===== config.mk =====
export PLATFORM = asap7
export DESIGN_NAME = seven_to_binary
export DESIGN_NICKNAME = d
export VERILOG_FILES = /design/src/rtl/seven_to_binary.sv
export SDC_FILE = /design/constraint.sdc
export NUM_CORES = 1
export LEC_CHECK = 0
export ABC_AREA = 1
export CAP_MARGIN = 40
export CORE_MARGIN = 3
export CORE_UTILIZATION = 50
export CORNER = TC
export CTS_CLUSTER_SIZE = 40
export DETAILED_ROUTE_END_ITERATION = 10
export DONT_BUFFER_PORTS = 1
export PLACE_DENSITY_LB_ADDON = 0.25
export SLEW_MARGIN = 40
export SYNTH_ARGS = -nofsm -noshare
export SYNTH_HDL_FRONTEND = slang
export SYNTH_SLANG_ARGS = --single-unit

===== constraint.sdc =====
# times in ps, capacitances in fF
create_clock -name CLK -period 295 [get_ports CLK]
set_input_delay 0 -clock CLK [delete_from_list [all_inputs] [get_ports CLK]]
set_output_delay 0 -clock CLK [all_outputs]
set_load 5 [all_outputs]

===== src/rtl/seven_to_binary.sv =====
// rtl/seven_to_binary.sv - debounced active-low seven-segment to hex decoder with ready/valid output
// Optional error counter output ERR_CNT enabled by defining SEV2BIN_ERRCNT_EN.
module seven_to_binary #(
    parameter int unsigned STABLE_CYCLES = 4
) (
    input  logic       CLK,
    input  logic       RST,
    input  logic [6:0] SEV,
    input  logic       SEV_VALID,
    input  logic       BIN_READY,
    output logic [3:0] BIN,
    output logic       BIN_VALID,
    output logic       ERR,
    output logic       BUSY
`ifdef SEV2BIN_ERRCNT_EN
    ,
    output logic [7:0] ERR_CNT
`endif
);

    localparam logic [1:0] S_IDLE   = 2'd0;
    localparam logic [1:0] S_SETTLE = 2'd1;
    localparam logic [1:0] S_HOLD   = 2'd2;
    localparam logic [7:0] STABLE_N = STABLE_CYCLES[7:0];

    logic [1:0] state_q, state_d;
    logic [7:0] count_q, count_d, count_inc;
    logic [6:0] sample_q, sample_d;
    logic [3:0] bin_q, bin_d;
    logic       bin_valid_q, bin_valid_d;
    logic       err_q, err_d;
    logic       busy_q, busy_d;
    logic [4:0] dec_sample, dec_sev;

    // Returns {err, value}; an unmatched pattern decodes to value 0 with err set.
    function automatic logic [4:0] decode(input logic [6:0] p);
        case (p)
            7'b1000000: decode = 5'h00;
            7'b1111001: decode = 5'h01;
            7'b0100100: decode = 5'h02;
            7'b0110000: decode = 5'h03;
            7'b0011001: decode = 5'h04;
            7'b0010010: decode = 5'h05;
            7'b0000010: decode = 5'h06;
            7'b1111000: decode = 5'h07;
            7'b0000000: decode = 5'h08;
            7'b0011000: decode = 5'h09;
            7'b0001000: decode = 5'h0A;
            7'b0000011: decode = 5'h0B;
            7'b1000110: decode = 5'h0C;
            7'b0100001: decode = 5'h0D;
            7'b0000110: decode = 5'h0E;
            7'b0001110: decode = 5'h0F;
            default:    decode = 5'h10;
        endcase
    endfunction

    assign dec_sample = decode(sample_q);
    assign dec_sev    = decode(SEV);
    assign count_inc  = count_q + 8'd1;

    always_comb begin
        state_d     = state_q;
        count_d     = count_q;
        sample_d    = sample_q;
        bin_d       = bin_q;
        bin_valid_d = bin_valid_q;
        err_d       = err_q;
        case (state_q)
            S_IDLE: begin
                if (SEV_VALID) begin
                    sample_d = SEV;
                    count_d  = 8'd1;
                    if (STABLE_N == 8'd1) begin
                        {err_d, bin_d} = dec_sev;
                        bin_valid_d    = 1'b1;
                        state_d        = S_HOLD;
                    end else begin
                        state_d = S_SETTLE;
                    end
                end
            end
            S_SETTLE: begin
                if (!SEV_VALID) begin
                    count_d = 8'd0;
                    state_d = S_IDLE;
                end else if (SEV == sample_q) begin
                    count_d = count_inc;
                    if (count_inc == STABLE_N) begin
                        {err_d, bin_d} = dec_sample;
                        bin_valid_d    = 1'b1;
                        state_d        = S_HOLD;
                    end
                end else begin
                    sample_d = SEV;
                    count_d  = 8'd1;
                    if (STABLE_N == 8'd1) begin
                        {err_d, bin_d} = dec_sev;
                        bin_valid_d    = 1'b1;
                        state_d        = S_HOLD;
                    end
                end
            end
            S_HOLD: begin
                if (BIN_READY) begin
                    bin_valid_d = 1'b0;
                    count_d     = 8'd0;
                    state_d     = S_IDLE;
                end
            end
            default: begin
                count_d     = 8'd0;
                bin_valid_d = 1'b0;
                state_d     = S_IDLE;
            end
        endcase
        busy_d = (state_d != S_IDLE);
    end

    always_ff @(posedge CLK or posedge RST) begin
        if (RST) begin
            state_q     <= S_IDLE;
            count_q     <= 8'd0;
            sample_q    <= 7'h7F;
            bin_q       <= 4'h0;
            bin_valid_q <= 1'b0;
            err_q       <= 1'b0;
            busy_q      <= 1'b0;
        end else begin
            state_q     <= state_d;
            count_q     <= count_d;
            sample_q    <= sample_d;
            bin_q       <= bin_d;
            bin_valid_q <= bin_valid_d;
            err_q       <= err_d;
            busy_q      <= busy_d;
        end
    end

    assign BIN       = bin_q;
    assign BIN_VALID = bin_valid_q;
    assign ERR       = err_q;
    assign BUSY      = busy_q;

`ifdef SEV2BIN_ERRCNT_EN
    logic [7:0] err_cnt_q, err_cnt_d;

    always_comb begin
        err_cnt_d = err_cnt_q;
        if (state_q == S_HOLD && BIN_READY && err_q && err_cnt_q != 8'hFF)
            err_cnt_d = err_cnt_q + 8'd1;
    end

    always_ff @(posedge CLK or posedge RST) begin
        if (RST) err_cnt_q <= 8'd0;
        else     err_cnt_q <= err_cnt_d;
    end

    assign ERR_CNT = err_cnt_q;
`endif

endmodule

===== asap7_excerpts/config.mk =====
# Some lines of asap7/config.mk
# A value set with ?= is a default, which the design's own settings replace.
export DONT_USE_CELLS          = *x1p*_ASAP7* *xp*_ASAP7*
export DONT_USE_CELLS          += SDF* ICG*
export IO_PLACER_H             ?= M4
export IO_PLACER_V             ?= M5
export PLACE_DENSITY ?= 0.60
export MIN_ROUTING_LAYER       ?= M2
export MIN_CLK_ROUTING_LAYER   ?= M4
export MAX_ROUTING_LAYER       ?= M7

===== asap7_excerpts/tech.lef =====
# Some lines of asap7/lef/asap7_tech_1x_201209.lef
LAYER M2
  TYPE ROUTING ;
  DIRECTION HORIZONTAL ;
  WIDTH 0.018 ;
  PITCH 0.045 0.036 ;
END M2
LAYER M3
  TYPE ROUTING ;
  DIRECTION VERTICAL ;
  PITCH 0.036 ;
  WIDTH 0.018 ;
END M3
LAYER M4
  TYPE ROUTING ;
  DIRECTION HORIZONTAL ;
  PITCH 0.048 ;
  WIDTH 0.024 ;
END M4
LAYER M5
  TYPE ROUTING ;
  DIRECTION VERTICAL ;
  PITCH 0.048 ;
  WIDTH 0.024 ;
END M5
LAYER M6
  TYPE ROUTING ;
  DIRECTION HORIZONTAL ;
  PITCH 0.064 ;
  WIDTH 0.032 ;
END M6
LAYER M7
  TYPE ROUTING ;
  DIRECTION VERTICAL ;
  PITCH 0.064 ;
  WIDTH 0.032 ;
  TYPE ROUTING ;
  DIRECTION VERTICAL ;
END M7
# Some lines of asap7/lef/asap7sc7p5t_28_R_1x_220121a.lef
SITE asap7sc7p5t
  CLASS CORE ;
  SIZE 0.054 BY 0.270 ;
END asap7sc7p5t

===== asap7_excerpts/setRC.tcl =====
# Some lines of asap7/setRC.tcl
# kohm/um and fF/um, for estimates until the routed wires are extracted.
set_layer_rc -layer M2 -resistance 4.62311E-02 -capacitance 1.84542E-01
set_layer_rc -layer M3 -resistance 3.63251E-02 -capacitance 1.53955E-01
set_layer_rc -layer M4 -resistance 2.03083E-02 -capacitance 1.89434E-01
set_layer_rc -layer M5 -resistance 1.93005E-02 -capacitance 1.71593E-01
set_layer_rc -layer M6 -resistance 1.18619E-02 -capacitance 1.76146E-01
set_layer_rc -layer M7 -resistance 1.25311E-02 -capacitance 1.47030E-01
set_wire_rc -signal -resistance 3.23151E-02 -capacitance 1.73323E-01
set_wire_rc -clock -resistance 5.13971E-02 -capacitance 1.44549E-01

===== asap7_excerpts/cells.lib =====
/* Parts of the Liberty data used for synthesis and timing (excerpt, values as in the source). It
   holds, for a selection of cell families, the type with the most total area after synthesis of run
   1. Some cells of the worst setup path after layout of run 1 are included. Some of that path's
   arcs have their delay table, with only the index points near the path's slews and loads. The
   other tables are samples, cut to their first index points. Units and nominal conditions, the same
   in each file, are given once. Other cells, attributes and tables are omitted. */
/* asap7/lib/NLDM/asap7sc7p5t_INVBUF_RVT_TT_nldm_220122.lib.gz */
library (asap7sc7p5t_INVBUF_RVT_TT_nldm_211120) {
  delay_model : table_lookup;
  capacitive_load_unit (1,ff);
  leakage_power_unit : "1pW";
  time_unit : "1ps";
  voltage_unit : "1V";
  nom_temperature : 25;
  nom_voltage : 0.7;
  operating_conditions (PVT_0P7V_25C) {
    process : 1;
    temperature : 25;
    voltage : 0.7;
  }
  lu_table_template (delay_template_7x7_x1) {
    variable_1 : input_net_transition;
    variable_2 : total_output_net_capacitance;
  }
  cell (BUFx3_ASAP7_75t_R) {
    area : 0.08748;
    pin (Y) {
      direction : output;
      function : "A";
      max_capacitance : 92.16;
      timing () {
        related_pin : "A";
        timing_sense : positive_unate;
        timing_type : combinational;
        cell_fall (delay_template_7x7_x1) {
          index_1 ("40, 80, 160");
          index_2 ("1.44, 2.88");
          values ( \
            "28.2286, 30.5576", \
            "36.802, 39.3076", \
            "48.5232, 51.374" \
          );
        }
      }
    }
    pin (A) {
      direction : input;
      capacitance : 0.62959;
      rise_capacitance : 0.62959;
      fall_capacitance : 0.629566;
    }
  }
  cell (INVx1_ASAP7_75t_R) {
    area : 0.04374;
    leakage_power () {
      value : 51.1588;
    }
    pin (Y) {
      direction : output;
      function : "!A";
      max_capacitance : 46.08;
      timing () {
        related_pin : "A";
        timing_sense : negative_unate;
        timing_type : combinational;
        cell_rise (delay_template_7x7_x1) {
          index_1 ("10, 20, 40");
          index_2 ("0.72, 1.44");
          values ( \
            "8.69936, 11.6159", \
            "11.5932, 15.2686", \
            "15.6899, 20.6986" \
          );
        }
      }
    }
    pin (A) {
      direction : input;
      capacitance : 0.619928;
      rise_capacitance : 0.619928;
      fall_capacitance : 0.619647;
    }
  }
}
/* asap7/lib/NLDM/asap7sc7p5t_OA_RVT_TT_nldm_211120.lib.gz */
library (asap7sc7p5t_OA_RVT_TT_nldm_211120) {
  lu_table_template (delay_template_7x7_x1) {
    variable_1 : input_net_transition;
    variable_2 : total_output_net_capacitance;
  }
  cell (OAI21x1_ASAP7_75t_R) {
    area : 0.11664;
    pin (Y) {
      direction : output;
      function : "(!A1 * !A2) + (!B)";
      max_capacitance : 46.08;
      timing () {
        related_pin : "A2";
        timing_sense : negative_unate;
        timing_type : combinational;
        cell_rise (delay_template_7x7_x1) {
          index_1 ("5, 10, 20, 40");
          index_2 ("0.72, 1.44");
          values ( \
            "10.3322, 13.1683", \
            "11.6909, 14.5349", \
            "14.1583, 17.2087", \
            "17.7709, 21.4119" \
          );
        }
      }
    }
    pin (A1) {
      direction : input;
      capacitance : 1.1124;
      rise_capacitance : 1.1124;
      fall_capacitance : 1.09705;
    }
    pin (A2) {
      direction : input;
      capacitance : 0.952497;
      rise_capacitance : 0.952497;
      fall_capacitance : 0.952422;
    }
    pin (B) {
      direction : input;
      capacitance : 1.25069;
      rise_capacitance : 1.24855;
      fall_capacitance : 1.25069;
    }
  }
}
/* asap7/lib/NLDM/asap7sc7p5t_SEQ_RVT_TT_nldm_220123.lib */
library (asap7sc7p5t_SEQ_RVT_TT_nldm_220123) {
  power_lut_template (passive_power_template_7x1) {
    variable_1 : input_transition_time;
  }
  cell (DFFASRHQNx1_ASAP7_75t_R) {
    area : 0.37908;
    leakage_power () {
      value : 288.555;
    }
    pin (QN) {
      direction : output;
      function : "IQN";
      max_capacitance : 46.08;
    }
    pin (CLK) {
      direction : input;
      capacitance : 0.462899;
      rise_capacitance : 0.462899;
      fall_capacitance : 0.461096;
      internal_power () {
        when : "(!D * !RESETN * !SETN * !QN)";
        rise_power (passive_power_template_7x1) {
          index_1 ("5, 10, 20");
          values ( \
            "0.267014, 0.264108, 0.259228" \
          );
        }
      }
    }
    pin (D) {
      direction : input;
      capacitance : 0.561679;
      rise_capacitance : 0.561679;
      fall_capacitance : 0.558755;
    }
    pin (RESETN) {
      direction : input;
      capacitance : 0.73979;
      rise_capacitance : 0.73979;
      fall_capacitance : 0.737324;
    }
    pin (SETN) {
      direction : input;
      capacitance : 1.07945;
      rise_capacitance : 1.07724;
      fall_capacitance : 1.07945;
    }
    ff (IQN,IQNN) {
      clear : "!SETN";
      clocked_on : "CLK";
      next_state : "!D";
      preset : "!RESETN";
    }
  }
}
/* asap7/lib/NLDM/asap7sc7p5t_SIMPLE_RVT_TT_nldm_211120.lib.gz */
library (asap7sc7p5t_SIMPLE_RVT_TT_nldm_211120) {
  lu_table_template (delay_template_7x7_x1) {
    variable_1 : input_net_transition;
    variable_2 : total_output_net_capacitance;
  }
  cell (NAND2x1_ASAP7_75t_R) {
    area : 0.08748;
    leakage_power () {
      value : 91.2355;
    }
    pin (Y) {
      direction : output;
      function : "(!A) + (!B)";
      max_capacitance : 46.08;
      timing () {
        related_pin : "A";
        timing_sense : negative_unate;
        timing_type : combinational;
        cell_rise (delay_template_7x7_x1) {
          index_1 ("10, 20, 40");
          index_2 ("1.44, 2.88, 5.76");
          values ( \
            "15.154, 20.9162, 32.3863", \
            "18.7545, 24.5881, 36.0576", \
            "25.3203, 32.1452, 43.7216" \
          );
        }
      }
    }
    pin (A) {
      direction : input;
      capacitance : 0.990183;
      rise_capacitance : 0.990183;
      fall_capacitance : 0.953971;
    }
    pin (B) {
      direction : input;
      capacitance : 0.990331;
      rise_capacitance : 0.988843;
      fall_capacitance : 0.990331;
    }
  }
  cell (NOR2x1_ASAP7_75t_R) {
    area : 0.08748;
    leakage_power () {
      value : 82.0628;
    }
    pin (Y) {
      direction : output;
      function : "(!A * !B)";
      max_capacitance : 46.08;
    }
    pin (A) {
      direction : input;
      capacitance : 1.00136;
      rise_capacitance : 0.963743;
      fall_capacitance : 1.00136;
    }
    pin (B) {
      direction : input;
      capacitance : 1.01718;
      rise_capacitance : 1.01718;
      fall_capacitance : 1.01471;
    }
  }
  cell (NOR3x1_ASAP7_75t_R) {
    area : 0.16038;
    pin (Y) {
      direction : output;
      function : "(!A * !B * !C)";
      max_capacitance : 46.08;
      timing () {
        related_pin : "C";
        timing_sense : negative_unate;
        timing_type : combinational;
        cell_rise (delay_template_7x7_x1) {
          index_1 ("10, 20");
          index_2 ("1.44, 2.88");
          values ( \
            "16.3987, 22.1315", \
            "18.8082, 24.5645" \
          );
        }
      }
    }
    pin (A) {
      direction : input;
      capacitance : 1.31584;
      rise_capacitance : 1.31584;
      fall_capacitance : 1.31276;
    }
    pin (B) {
      direction : input;
      capacitance : 1.27821;
      rise_capacitance : 1.22697;
      fall_capacitance : 1.27821;
    }
    pin (C) {
      direction : input;
      capacitance : 1.2352;
      rise_capacitance : 1.17855;
      fall_capacitance : 1.2352;
    }
  }
}

[After elaboration in Yosys (flattened, before gate mapping)]
Index checks and enable logic that the tools add are counted.
Storage, ports and cells
  register bits after elaboration: 24
  latch bits: 0
  memory bits (writable): 0
  bits in read-only memories: 0
  bits of input ports: 11
  output and inout bits: 7
  logic and storage cells: 63
  memories kept: 0
Cells by class
  add/subtract/negate cells: 1
  multiply operators: 0
  divide/modulo/power cells: 0
  $lt $le $gt $ge: 0
  eq/ne operators: 25
  shift operators: 0
  muxes and demuxes: 21
  bitwise logic cells: 1
  reductions and logical operators: 8
Operators by type and width (number)
  one-hot mux 5 bit (16 select lines): 1
  two-way mux 8 bit: 4
  equality test 7 bit, second input constant: 4
  one-hot mux 8 bit (3 select lines): 1
  equality test 7 x 5 -> 1 bit, second input constant: 3
  equality test 7 x 6 -> 1 bit, second input constant: 3
  two-way mux 7 bit: 3
  equality test 7 x 2 -> 1 bit, second input constant: 2
  equality test 7 x 4 -> 1 bit, second input constant: 2
  one-hot mux 7 bit (2 select lines): 1
  != test 2 bit, second input constant: 6
  two-way mux 2 bit: 5
  adder 8 x 1 -> 8 bit, second input constant: 1
  equality test 8 x 3 -> 1 bit, second input constant: 1
  AND reduction 4 bit: 2
  equality test 7 x 3 -> 1 bit, second input constant: 1
  equality test 7 bit: 1
  zero test 7 bit: 1
  one-hot mux 2 bit (3 select lines): 1
  AND reduction 5 bit: 1
  two-way mux 1 bit: 4
  nonzero test 2 bit: 2
  one-hot mux 1 bit (3 select lines): 1
  equality test 2 x 1 -> 1 bit, second input constant: 1
  4 further kinds: 4

[Longest topological paths before layout]
Gate-level depths: netlist of run 1.
  depth after elaboration: 7
  mapped depth: 11
  depth with buffers taken out: 10

[Worst setup path after synthesis of run 1]
Ideal clock, no wire load.
  path type: register -> register
  from: register count_q[0]
  to: register bin_q[1], in the netlist BIN[1]
  setup time: 22.3 ps
  arrival: 260.8 ps
  data required time: 272.7 ps
  setup slack: 11.9 ps
  stages on the path, launching flop included: 10
  buffers on the path: 0
  period minus slack after synthesis: 283.1 ps
  cells stage by stage: DFFASRHQNx1 NOR2x2 AND2x4 AOI21x1 NOR2x2 NAND2x2 NOR2x2 NAND2x2 NAND2x1 NAND2x1
On the way
  cells in the longest elaborated chain, start to end: 3
Ends and longest elaborated chain
  start: declaration: RTL line 27  | logic [7:0] count_q, count_d, count_inc;
  start signal: assignment: RTL line 131  | count_q <= count_d;
  adder 8 x 1 -> 8 bit: RTL line 60  | assign count_inc = count_q + 8'd1;
  equality test 8 x 3 -> 1 bit: RTL line 89  | if (count_inc == STABLE_N) begin
  AND reduction 4 bit (no line)
  end signal: assignment: RTL line 133  | bin_q <= bin_d;
  end: declaration: RTL line 29  | logic [3:0] bin_q, bin_d;
No other way between the ends.
A chain may end at the register's enable or synchronous reset.

[Worst setup path in the final report of run 1]
  from: register sample_q[1]
  to: register err_q, in the netlist ERR
On the way
  cells in the longest elaborated chain, start to end: 2
  elaborated cells between the ends (all ways): 19
  those cells by class: eq/ne: 16; mux: 1; reduce/logical: 2
Ends and longest elaborated chain
  start: declaration: RTL line 28  | logic [6:0] sample_q, sample_d;
  start signal: assignment: RTL line 132  | sample_q <= sample_d;
  equality test 7 x 4 -> 1 bit, or another cell as far along: RTL line 37  | case (p)
  one-hot mux 5 bit (16 select lines) or AND reduction 4 bit (tied branches)
  end signal: assignment: RTL line 135  | err_q <= err_d;
  end: declaration: RTL line 31  | logic err_q, err_d;
Parallel ways exist; a longest one is shown, timed or not.

[The excerpt's cells in the synthesized netlist of run 1]
Cells by type
  DFFASRHQNx1: number 24, total area 9.098 um2
  NAND2x1: number 42, total area 3.674 um2
  NOR2x1: number 22, total area 1.925 um2
  INVx1: number 37, total area 1.618 um2
  OAI21x1: number 10, total area 1.166 um2
  NOR3x1: number 6, total area 0.962 um2
  BUFx3: number 2, total area 0.175 um2
  types not in the excerpt (23): number 78, total area 9.652 um2
  total: number 221, total area 28.271 um2

[Worst setup path after layout of run 1, arc by arc]
With extracted wires. A load is pins plus wire; the timer also models wire resistance, so a delay can differ from the table's value at that load.
Launch
  path type: register -> register
  clock arrival at the launching flip-flop: 50.9 ps
Arc by arc
  DFFASRHQNx1: pins CLK->QN, edge in and out rise->fall, input wire delay 0.0 ps, input transition 44.2 ps, fanout 5, load capacitance 5.67 fF, arc delay 91.5 ps
  BUFx3: pins A->Y, edge in and out fall->fall, input wire delay 0.5 ps, input transition 57.6 ps, fanout 2, load capacitance 2.33 fF, arc delay 33.4 ps
  NAND2x1: pins A->Y, edge in and out fall->rise, input wire delay 0.2 ps, input transition 11.9 ps, fanout 2, load capacitance 2.11 fF, arc delay 18.5 ps
  NOR2x1: pins B->Y, edge in and out rise->fall, input wire delay 0.2 ps, input transition 25.5 ps, fanout 1, load capacitance 1.01 fF, arc delay 14.0 ps
  NAND2x1: pins A->Y, edge in and out fall->rise, input wire delay 0.1 ps, input transition 21.8 ps, fanout 2, load capacitance 2.24 fF, arc delay 22.5 ps
  INVx1: pins A->Y, edge in and out rise->fall, input wire delay 0.4 ps, input transition 28.2 ps, fanout 1, load capacitance 1.25 fF, arc delay 14.2 ps
  NOR3x1: pins C->Y, edge in and out fall->rise, input wire delay 0.0 ps, input transition 15.4 ps, fanout 2, load capacitance 2.10 fF, arc delay 20.3 ps
  NAND2x1: pins B->Y, edge in and out rise->fall, input wire delay 0.1 ps, input transition 26.6 ps, fanout 2, load capacitance 2.06 fF, arc delay 16.5 ps
  INVx1: pins A->Y, edge in and out fall->rise, input wire delay 0.1 ps, input transition 20.3 ps, fanout 1, load capacitance 1.02 fF, arc delay 13.2 ps
  NAND2x1: pins A->Y, edge in and out rise->fall, input wire delay 0.1 ps, input transition 14.7 ps, fanout 1, load capacitance 0.99 fF, arc delay 10.5 ps
  OAI21x1: pins A2->Y, edge in and out fall->rise, input wire delay 0.1 ps, input transition 11.5 ps, fanout 1, load capacitance 0.63 fF, arc delay 11.7 ps
End of the path
  arrival: 319.0 ps
  data required time: 328.2 ps
  setup slack: 9.2 ps

==> metrics.md, run 1 <==
| Metric | Value |
|---|---|
| Synth Register Bits | `24` |
| Fraction of final layout cells sized beyond drive strength 1 | `about 33%` |
| Most frequent cells in the layout | `42 x NAND2x1, 42 x BUFx2, 36 x INVx1, 24 x DFFASRHQNx1, 24 x TIEHIx1` |
| Post-DRT Antenna Nets | `0` |
| Vias in the first global route | `1812` |
| Clk buf depth | `2` |
| Final min period | `roughly 290 ps` |
| Die X | `around 14 um` |
| Placed Instance Area | `around 31 um2` |
| Cell taking the most area after synthesis | `DFFASRHQNx1` |
| Worst EP arrival | `319 ps` |
| Worst Max-Slew Pin Slew | `114.0 ps` |
| Ports | `18` |
| Pre-CTS setup slack | `~4.3 ps` |
| YS warnings | `1` |
| Die H | `approximately 14 um` |
| DRC violation count after routing | `0` |
| Power Total | `183.2 uW` |
| Setup violators final | `0` |
| Clock Latency Late Sink | `51 ps` |
| Final-report max-slew violation count | `0` |
| Critical path fanouts, max | `5` |
| DPL Wire Length | `approximately 380 um` |
| Root Buffer | `BUFx2` |
| Pwr/cell area | `approximately 5300 nW/um2` |
| Drt total wl | `about 500 um` |
| Effective utilization at floorplan | `about 54%` |
| Placed cell count | `roughly 300` |
| WS Path Type | `flip-flop to flip-flop` |
| VDD IR max | `about 1.9 mV` |
| Area of the core | `around 52 um2` |
| H-tree Lvls | `1` |
| # nets final | `308` |
| Final Hold Slack | `roughly 1.8 ps` |
| Syn Area/Cell | `between 0.1 and 0.15 um2` |
| Gr ovfl total | `0` |
| Outcome | `finished, final reports clean` |
| Largest net degree at the start of global routing | `25` |
| Synth-to-Final Area Change | `21.81%` |
| Seq/Total Area, Yosys | `32.18%` |
| Worst setup margin | `9.201 ps` |
| Post-route insts no fill | `348` |
| Initial drt markers | `43` |
| Wire length per cell | `around 1.4 um` |
| Die area | `between 150 and 200 um2` |
| Antenna diode count | `0` |
| Syn Std Cell Area | `about 28 um2` |
| Post-CTS sizing | `0` |
| Initial DRT Pass Iterations | `2` |
| Max_cap viols | `0` |
| Clk_skew | `a little under 5 ps` |
| Critical path required time | `roughly 330 ps` |
| Setup TNS Final | `0 ps` |
| Clock transition at path regs | `roughly 44 ps` |
| Final hold viol count | `0` |
| Mapped Cells | `between 200 and 250` |
| Rel. slew slack | `between 60 and 70%` |
| RD Place Congestion | `approximately 0.53` |
| Ranking of synthesized cells by area | `DFFASRHQNx1 32%, NAND2x1 13%, NOR2x1 6.8%` |
| I/O Buffers | `0` |
| Floorplan row count | `26` |
| Yosys top cell area share | `about a third` |
| Leakage | `between 20 and 30 nW` |
| First-pass GRT wire length | `~830 um` |
| Unrepaired setup endpoints after global routing | `false` |
| Vias per cell | `approximately 5.5` |
| Design Area, Final | `between 30 and 40 um2` |
| Crit. End Element | `flip-flop` |
| Max Freq | `~3500 MHz` |
| Final worst-path cycle share | `a little over nine tenths` |
| CTS tree | `done` |
| Worst Setup Start Kind | `flip-flop` |
| Cell variety after synth | `30` |
| CTS buffer count | `3` |
| Total track usage | `~3.4%` |
| Layout Utilization | `65.83%` |
| Worst min path class | `input pin to flip-flop` |
| Vias | `roughly 1900` |
| Clock sinks | `24` |
synth_stat cells:
cell         number
XNOR2x2           4
INVx1            37
OAI22x1           1
AOI22x1           1
AND3x1            9
NAND3x1           6
XNOR2x1           2
XOR2x2            3
BUFx6f            2
XOR2x1            1
AO32x1            3
TIEHIx1           1
AOI21x1           4
AND2x2            3
OAI21x1          10
NOR3x1            6
BUFx3             2
AND2x4            2
INVx2             1
OR2x2             1
OA21x2           12
NOR2x2            5
DFFASRHQNx1      24
NAND2x1          42
NAND2x2           7
BUFx12f           1
AO21x1            5
AND2x6            1
NOR2x1           22
OR3x1             3
what timing repair did:
item / 4_1_cts / 5_1_grt
setup buffers: 0 / 4
hold buffers: 39 / 0
endpoints found under the setup margin: 0 / 10
endpoints found under the hold margin: 42 / 0
sequential cells by signal, indices dropped and copies added (netlist names):
register   count
sample_q       7
BIN_VALID      1
state_q        2
BIN            4
ERR            1
BUSY           1
count_q        8
path summary, 6_finish.rpt:
check                                              from  slack (ps)                      end  cells after the start
worst max register to register  sample_q[1]$_DFFE_PP1P_           9          ERR$_DFFE_PP0P_                     10
worst min-delay path                             SEV[0]           2  sample_q[0]$_DFFE_PP1P_                      4
max in group asynchronous                           RST         216  sample_q[3]$_DFFE_PP1P_                      5
min in group asynchronous                           RST          17   count_q[0]$_DFFE_PP0P_                      5
worst max-delay path            sample_q[1]$_DFFE_PP1P_           9          ERR$_DFFE_PP0P_                     10
worst min register to register    BIN_VALID$_DFFE_PP0P_          70    BIN_VALID$_DFFE_PP0P_                      2
cells by family after synthesis:
| group | Yosys count | synth area share, % |
|---|---|---|
| and+or+nand+nor | 107 | 39.40 |
| xor gates and xnor gates | 10 | 5.828 |
| AOI/OAI and AO/OA | 36 | 13.92 |
| buffers and inverters | 43 | 8.510 |
| DFF | 24 | 32.18 |
| other | 1 | 0.1547 |
critical path, stage by stage, from the launching register on:
cell	delay [ps]
DFFASRHQNx1	92
BUFx3	33
NAND2x1	18
NOR2x1	14
NAND2x1	22
INVx1	14
NOR3x1	20
NAND2x1	17
INVx1	13
NAND2x1	11
OAI21x1	12
routing by layer:
metal | vias to the layer above | track usage [%] | wire length [um]
M1 | 806 | - | -
M2 | 1022 | 7.669 | 201
M3 | 80 | 6.605 | 234
M4 | 3 | 1.726 | 56
M5 | 0 | 0.5991 | 3
M6 | 0 | 0 | 0
M7 | - | 0 | 0
area by class of cell:
class / count / area (um2)
timing repair buffer: 53 / 4.068
tap: 52 / 1.516
multi-input combinational: 153 / 16.72
clock buffer: 3 / 0.2187
fill: 269 / 17.88
tie: 24 / 1.050
inverter: 38 / 1.691
sequential: 24 / 9.098
clock inverter: 1 / 0.07290
power breakdown:
group	switching [mW]	leakage, nW	internal (mW)
logic	0.0357	21.3	0.0292
clock network	0.0311	0.281	0.0121
registers	0.00556	3.87	0.0696
Power figures use the tool's default switching activity.
==> run 2: changes to the inputs <==
clock period = 360 ps   (was 295 ps; I/O delays follow)
==> run 2 against run 1 <==
Effect of this change: clock skew shrank 0.24 ps; global-route usage shrank 0.21 points; sequential share of layout area grew 1.2 points; design area shrank 4.2%; clock power shrank 29%; critical path type unchanged.
==> metrics.md, run 2 (synthesis results as in run 1) <==
| Metric | Value |
|---|---|
| Largest net degree at the start of global routing | `25` |
| Pwr/cell area | `4287 nW/um2` |
| Post-cts hold buffer count | `33` |
| Commonest non-fill, non-tap cell in the layout | `NAND2x1` |
| Gr ovfl total | `0` |
| Power Total | `around 140 uW` |
| Critical path launch point | `sample_q[2]$_DFFE_PP1P_` |
| WS Path Type | `flip-flop to flip-flop` |
| # nets final | `approximately 290` |
| VDD IR max | `about 1.2 mV` |
| Post-CTS sizing | `0` |
| Critical path required time | `393 ps` |
| Setup TNS Final | `0 ps` |
| Worst r2r dst | `sample_q[5]$_DFFE_PP1P_` |
| Die X | `approximately 14 um` |
| Max Freq | `about 3000 MHz` |
| Max reg flops | `8` |
| Critical Path Sink | `sample_q[5]$_DFFE_PP1P_` |
| Placed cell count | `about 290` |
| Rel. slew slack | `about 64%` |
| Antenna diode count | `0` |
| RD Place Congestion | `around 0.54` |
| CTS tree | `done` |
| Clk buf depth | `2` |
| Ports | `18` |
| Post-DRT Antenna Nets | `0` |
| Worst Setup Start Kind | `flip-flop` |
| Design Area, Final | `roughly 33 um2` |
| Drt total wl | `roughly 460 um` |
| Final Hold Slack | `~1.8 ps` |
| Worst setup margin | `between 20 and 30 ps` |
| Initial drt markers | `40` |
| Die H | `about 14 um` |
| Floorplan row count | `26` |
| Final worst-path cycle share | `between 90% and 100%` |
| Clock transition at path regs | `approximately 38 ps` |
| Max_cap viols | `0` |
| CTS buffer count | `3` |
| Worst EP arrival | `365 ps` |
| Outcome | `finished, final reports clean` |
| Layout Utilization | `63.07%` |
| DRC violation count after routing | `0` |
| Most frequent cells in the layout | `42 x NAND2x1, 40 x BUFx2, 36 x INVx1, 24 x DFFASRHQNx1, 24 x TIEHIx1` |
| Post-route insts no fill | `between 300 and 400` |
| I/O Buffers | `0` |
| Final min period | `332.6 ps` |
| Leakage | `approximately 23 nW` |
| Clk_skew | `~4.6 ps` |
| Unrepaired setup endpoints after global routing | `false` |
| Biggest register | `count_q` |
| Fraction of final layout cells sized beyond drive strength 1 | `between 20 and 30%` |
| Pre-CTS setup slack | `around 55 ps` |
| Reg2reg setup slack | `around 27 ps` |
| First-pass GRT wire length | `~790 um` |
| R2r worst-path depth | `9` |
| Worst Max-Slew Pin Slew | `114.3 ps` |
| Final hold viol count | `0` |
| Synth-to-Final Area Change | `16.71%` |
| Area of the core | `approximately 52 um2` |
| Clock sinks | `24` |
| Die area | `about 180 um2` |
| Root Buffer | `BUFx2` |
| Effective utilization at floorplan | `54.04%` |
| Wire length per cell | `about 1.4 um` |
| Initial DRT Pass Iterations | `2` |
| Total track usage | `3.218%` |
| Setup bufs post-CTS | `0` |
| Worst R2R Start | `sample_q[2]$_DFFE_PP1P_` |
| Placed Instance Area | `about 30 um2` |
| Vias | `1838` |
| Final-report max-slew violation count | `0` |
| Vias per cell | `about 5.6` |
| Critical path fanouts, max | `14` |
| DPL Wire Length | `373.2 um` |
| Clock Latency Late Sink | `~48 ps` |
| H-tree Lvls | `1` |
| Setup violators final | `0` |
| Worst min path class | `input pin to async pin` |
| Crit. End Element | `flip-flop` |
| Vias in the first global route | `1782` |
-- run 2: how the worst min path moves through the flow --
stage | from | end | slack, ps | depth (start not counted)
3_3_place_gp | SEV[4] | sample_q[4]$_DFFE_PP1P_ | 11 | 1
5_1_grt | SEV[3] | sample_q[3]$_DFFE_PP1P_ | 0.4 | 4
3_5_place_dp | RST | count_q[2]$_DFFE_PP0P_ | 11 | 1
2_1_floorplan | SEV[0] | sample_q[0]$_DFFE_PP1P_ | 11 | 1
6_report | RST | count_q[7]$_DFFE_PP0P_ | 2 | 4
4_1_cts | SEV[2] | sample_q[2]$_DFFE_PP1P_ | 0.2 | 4
-- run 2: metal layers --
metal | wire length (um) | track usage, % | up-vias
M7 | 0 | 0 | -
M6 | 0 | 0 | 0
M5 | 5 | 0.5769 | 0
M4 | 63 | 1.857 | 5
M3 | 208 | 6.110 | 73
M2 | 180 | 7.088 | 985
M1 | - | - | 775
-- run 2: layout make-up --
cell class / instances / area (um2)
repair buffers: 37 / 2.697
flip-flops and latches: 24 / 9.098
tie cells: 24 / 1.050
multi-input cells: 153 / 16.72
fillers: 298 / 19.32
inverters: 38 / 1.691
well taps: 52 / 1.516
clock buffers: 3 / 0.2187
-- run 2: power breakdown --
part	internal [mW]	switching, mW	total (mW)
logic	0.0210	0.0259	0.0469
registers	0.0572	0.00671	0.0639
clock network	0.00876	0.0219	0.0307
-- run 2: critical path, stage by stage, from the launching register on --
cell and delay, ps:
DFFASRHQNx1 95, XOR2x1 40, AND2x4 26, NAND2x2 11, NOR2x2 19, NAND2x2 26
NAND2x2 32, NAND2x1 21, OA21x2 24, BUFx2 17
==> run 3: changes to the inputs <==
REMOVE_ABC_BUFFERS = 1   (was not set)
==> run 3 against run 2 <==
Effect of this change: setup slack got worse by 2.5 ps; maximum frequency is 0.76% lower; core utilization rose by 0.75 points; final cell count up 1.2%; combinational power is 3% higher; highest routed layer unchanged; via count up 2.7%; hold slack better by 0.092 ps; critical path type unchanged; sequential power about the same.
==> metrics.md, run 3 (synthesis results as in run 1) <==
| Metric | Value |
|---|---|
| Final hold viol count | `0` |
| Max Freq | `just under 3000 MHz` |
| Post-CTS sizing | `0` |
| Die H | `roughly 14 um` |
| Clk_skew | `approximately 4.8 ps` |
| Critical path required time | `396 ps` |
| Post-cts hold buffer count | `40` |
| Clock sinks | `24` |
| Sequential share of power | `just over 40%` |
| CTS buffer count | `3` |
| WS Path Type | `flip-flop to flip-flop` |
| Clk buf depth | `2` |
| Most frequent cells in the layout | `43 x BUFx2, 42 x NAND2x1, 36 x INVx1, 24 x DFFASRHQNx1, 24 x TIEHIx1` |
| Fraction of final layout cells sized beyond drive strength 1 | `between 20% and 30%` |
| Biggest register | `count_q` |
| DPL Wire Length | `about 370 um` |
| Max_cap viols | `0` |
| RD Place Congestion | `around 0.53` |
| Setup TNS Final | `0 ps` |
| Rel. slew slack | `between 60 and 70%` |
| Worst min path class | `input pin to flip-flop` |
| I/O Buffers | `0` |
| Clk pwr share | `~28%` |
| Setup violators final | `0` |
| Largest net degree at the start of global routing | `25` |
| Initial drt markers | `31` |
| Antenna diode count | `0` |
| Drt total wl | `493 um` |
| Leakage | `between 20 and 25 nW` |
| P_sw | `58.07 uW` |
| Clock Latency Late Sink | `51 ps` |
| Worst EP arrival | `372 ps` |
| Area of the core | `52.31 um2` |
| Critical path fanouts, max | `14` |
| Clock transition at path regs | `about 43 ps` |
| Outcome | `finished, final reports clean` |
| Vias in the first global route | `1773` |
| # nets final | `roughly 300` |
| Vias | `between 1500 and 2000` |
| Die X | `roughly 14 um` |
| Gr ovfl total | `0` |
| VDD IR max | `approximately 1.4 mV` |
| Unrepaired setup endpoints after global routing | `false` |
| Comb pwr share | `a little under a third` |
| CTS tree | `done` |
| Commonest non-fill, non-tap cell in the layout | `BUFx2` |
| H-tree Lvls | `1` |
| Effective utilization at floorplan | `between 50% and 60%` |
| Ports | `18` |
| Worst Setup Start Kind | `flip-flop` |
| Root Buffer | `BUFx2` |
| Worst Max-Slew Pin Slew | `roughly 110 ps` |
| Internal Pwr Total | `96.59 uW` |
| Setup bufs post-CTS | `0` |
| Floorplan row count | `26` |
| Initial DRT Pass Iterations | `2` |
| Sw Share | `a little under two fifths` |
| DRC violation count after routing | `0` |
| Final min period | `about 340 ps` |
| Final worst-path cycle share | `between 90 and 100%` |
| Final-report max-slew violation count | `0` |
| Pwr/cell area | `approximately 4600 nW/um2` |
| Total track usage | `between 3 and 4%` |
| Synth-to-Final Area Change | `18.10%` |
| First-pass GRT wire length | `818 um` |
| Wire length per cell | `approximately 1.5 um` |
| Final Hold Slack | `about 1.8 ps` |
| Max reg flops | `8` |
| Die area | `around 180 um2` |
| Vias per cell | `between 5 and 6` |
| Crit. End Element | `flip-flop` |
| Fill cells | `roughly 290` |
| Post-DRT Antenna Nets | `0` |
run 3: critical path, stage by stage, from the launching register on:
cell and delay, ps:
DFFASRHQNx1 97, XOR2x1 40, AND2x4 26, NAND2x2 11, NOR2x2 19, NAND2x2 25, NAND2x2 32, NAND2x1 21
OA21x2 25, BUFx2 18
run 3: worst paths after layout:
| kind | slack [ps] | end | start | cells past startpoint |
|---|---|---|---|---|
| worst max-delay path | 25 | sample_q[5]$_DFFE_PP1P_ | sample_q[2]$_DFFE_PP1P_ | 9 |
| worst min-delay path | 2 | state_q[1]$_DFF_PP0_ | BIN_READY | 5 |
| worst max register to register | 25 | sample_q[5]$_DFFE_PP1P_ | sample_q[2]$_DFFE_PP1P_ | 9 |
| worst min register to register | 68 | count_q[3]$_DFFE_PP0P_ | count_q[3]$_DFFE_PP0P_ | 1 |
| max in group asynchronous | 285 | sample_q[4]$_DFFE_PP1P_ | RST | 5 |
| min in group asynchronous | 16 | count_q[7]$_DFFE_PP0P_ | RST | 5 |
run 3: layout make-up:
| type | instances | area, um2 | area share, % |
|---|---|---|---|
| clock buffer | 4 | 0.3937 | 1.179 |
| inverter | 38 | 1.691 | 5.066 |
| multi-input combinational | 153 | 16.72 | 50.09 |
| sequential | 24 | 9.098 | 27.25 |
| tap | 52 | 1.516 | 4.541 |
| tie | 24 | 1.050 | 3.144 |
| timing repair buffer | 40 | 2.916 | 8.734 |
run 3: power groups by stage:
stage | registers [mW] | clock network [mW] | logic [mW]
after floorplan | 0.0650 | 0 | 0.0369
after global placement | 0.0657 | 0 | 0.0394
after detailed placement | 0.0659 | 0 | 0.0397
after CTS | 0.0638 | 0.0434 | 0.0478
after global routing | 0.0643 | 0.0448 | 0.0506
final | 0.0638 | 0.0428 | 0.0482
run 3: per-stage QoR:
step / worst slack [ps] / instance area [um2] / power [mW] / std cells / utilization, %
6_report: 24.83 / 33.39 / 0.1547 / 335 / 63.82
5_1_grt: 13.89 / 33.39 / 0.1596 / 335 / 63.82
4_1_cts: 31.35 / 33.39 / 0.1550 / 335 / 63.82
3_5_place_dp: 55.00 / 30.08 / 0.1055 / 291 / 57.50
3_3_place_gp: 57.42 / 30.06 / 0.1051 / 291 / 57.47
2_1_floorplan: 74.14 / 28.55 / 0.1019 / 239 / -
run 3: metal layers:
layer / up-vias / part of all wire (%) / routed length (um) / track usage (%)
M4: 7 / 12 / 57 / 1.748
M2: 1021 / 39 / 194 / 7.178
M5: 0 / 0.81 / 4 / 0.6656
M7: - / 0 / 0 / 0
M1: 782 / - / - / -
M6: 0 / 0 / 0 / 0
M3: 78 / 48 / 236 / 6.803
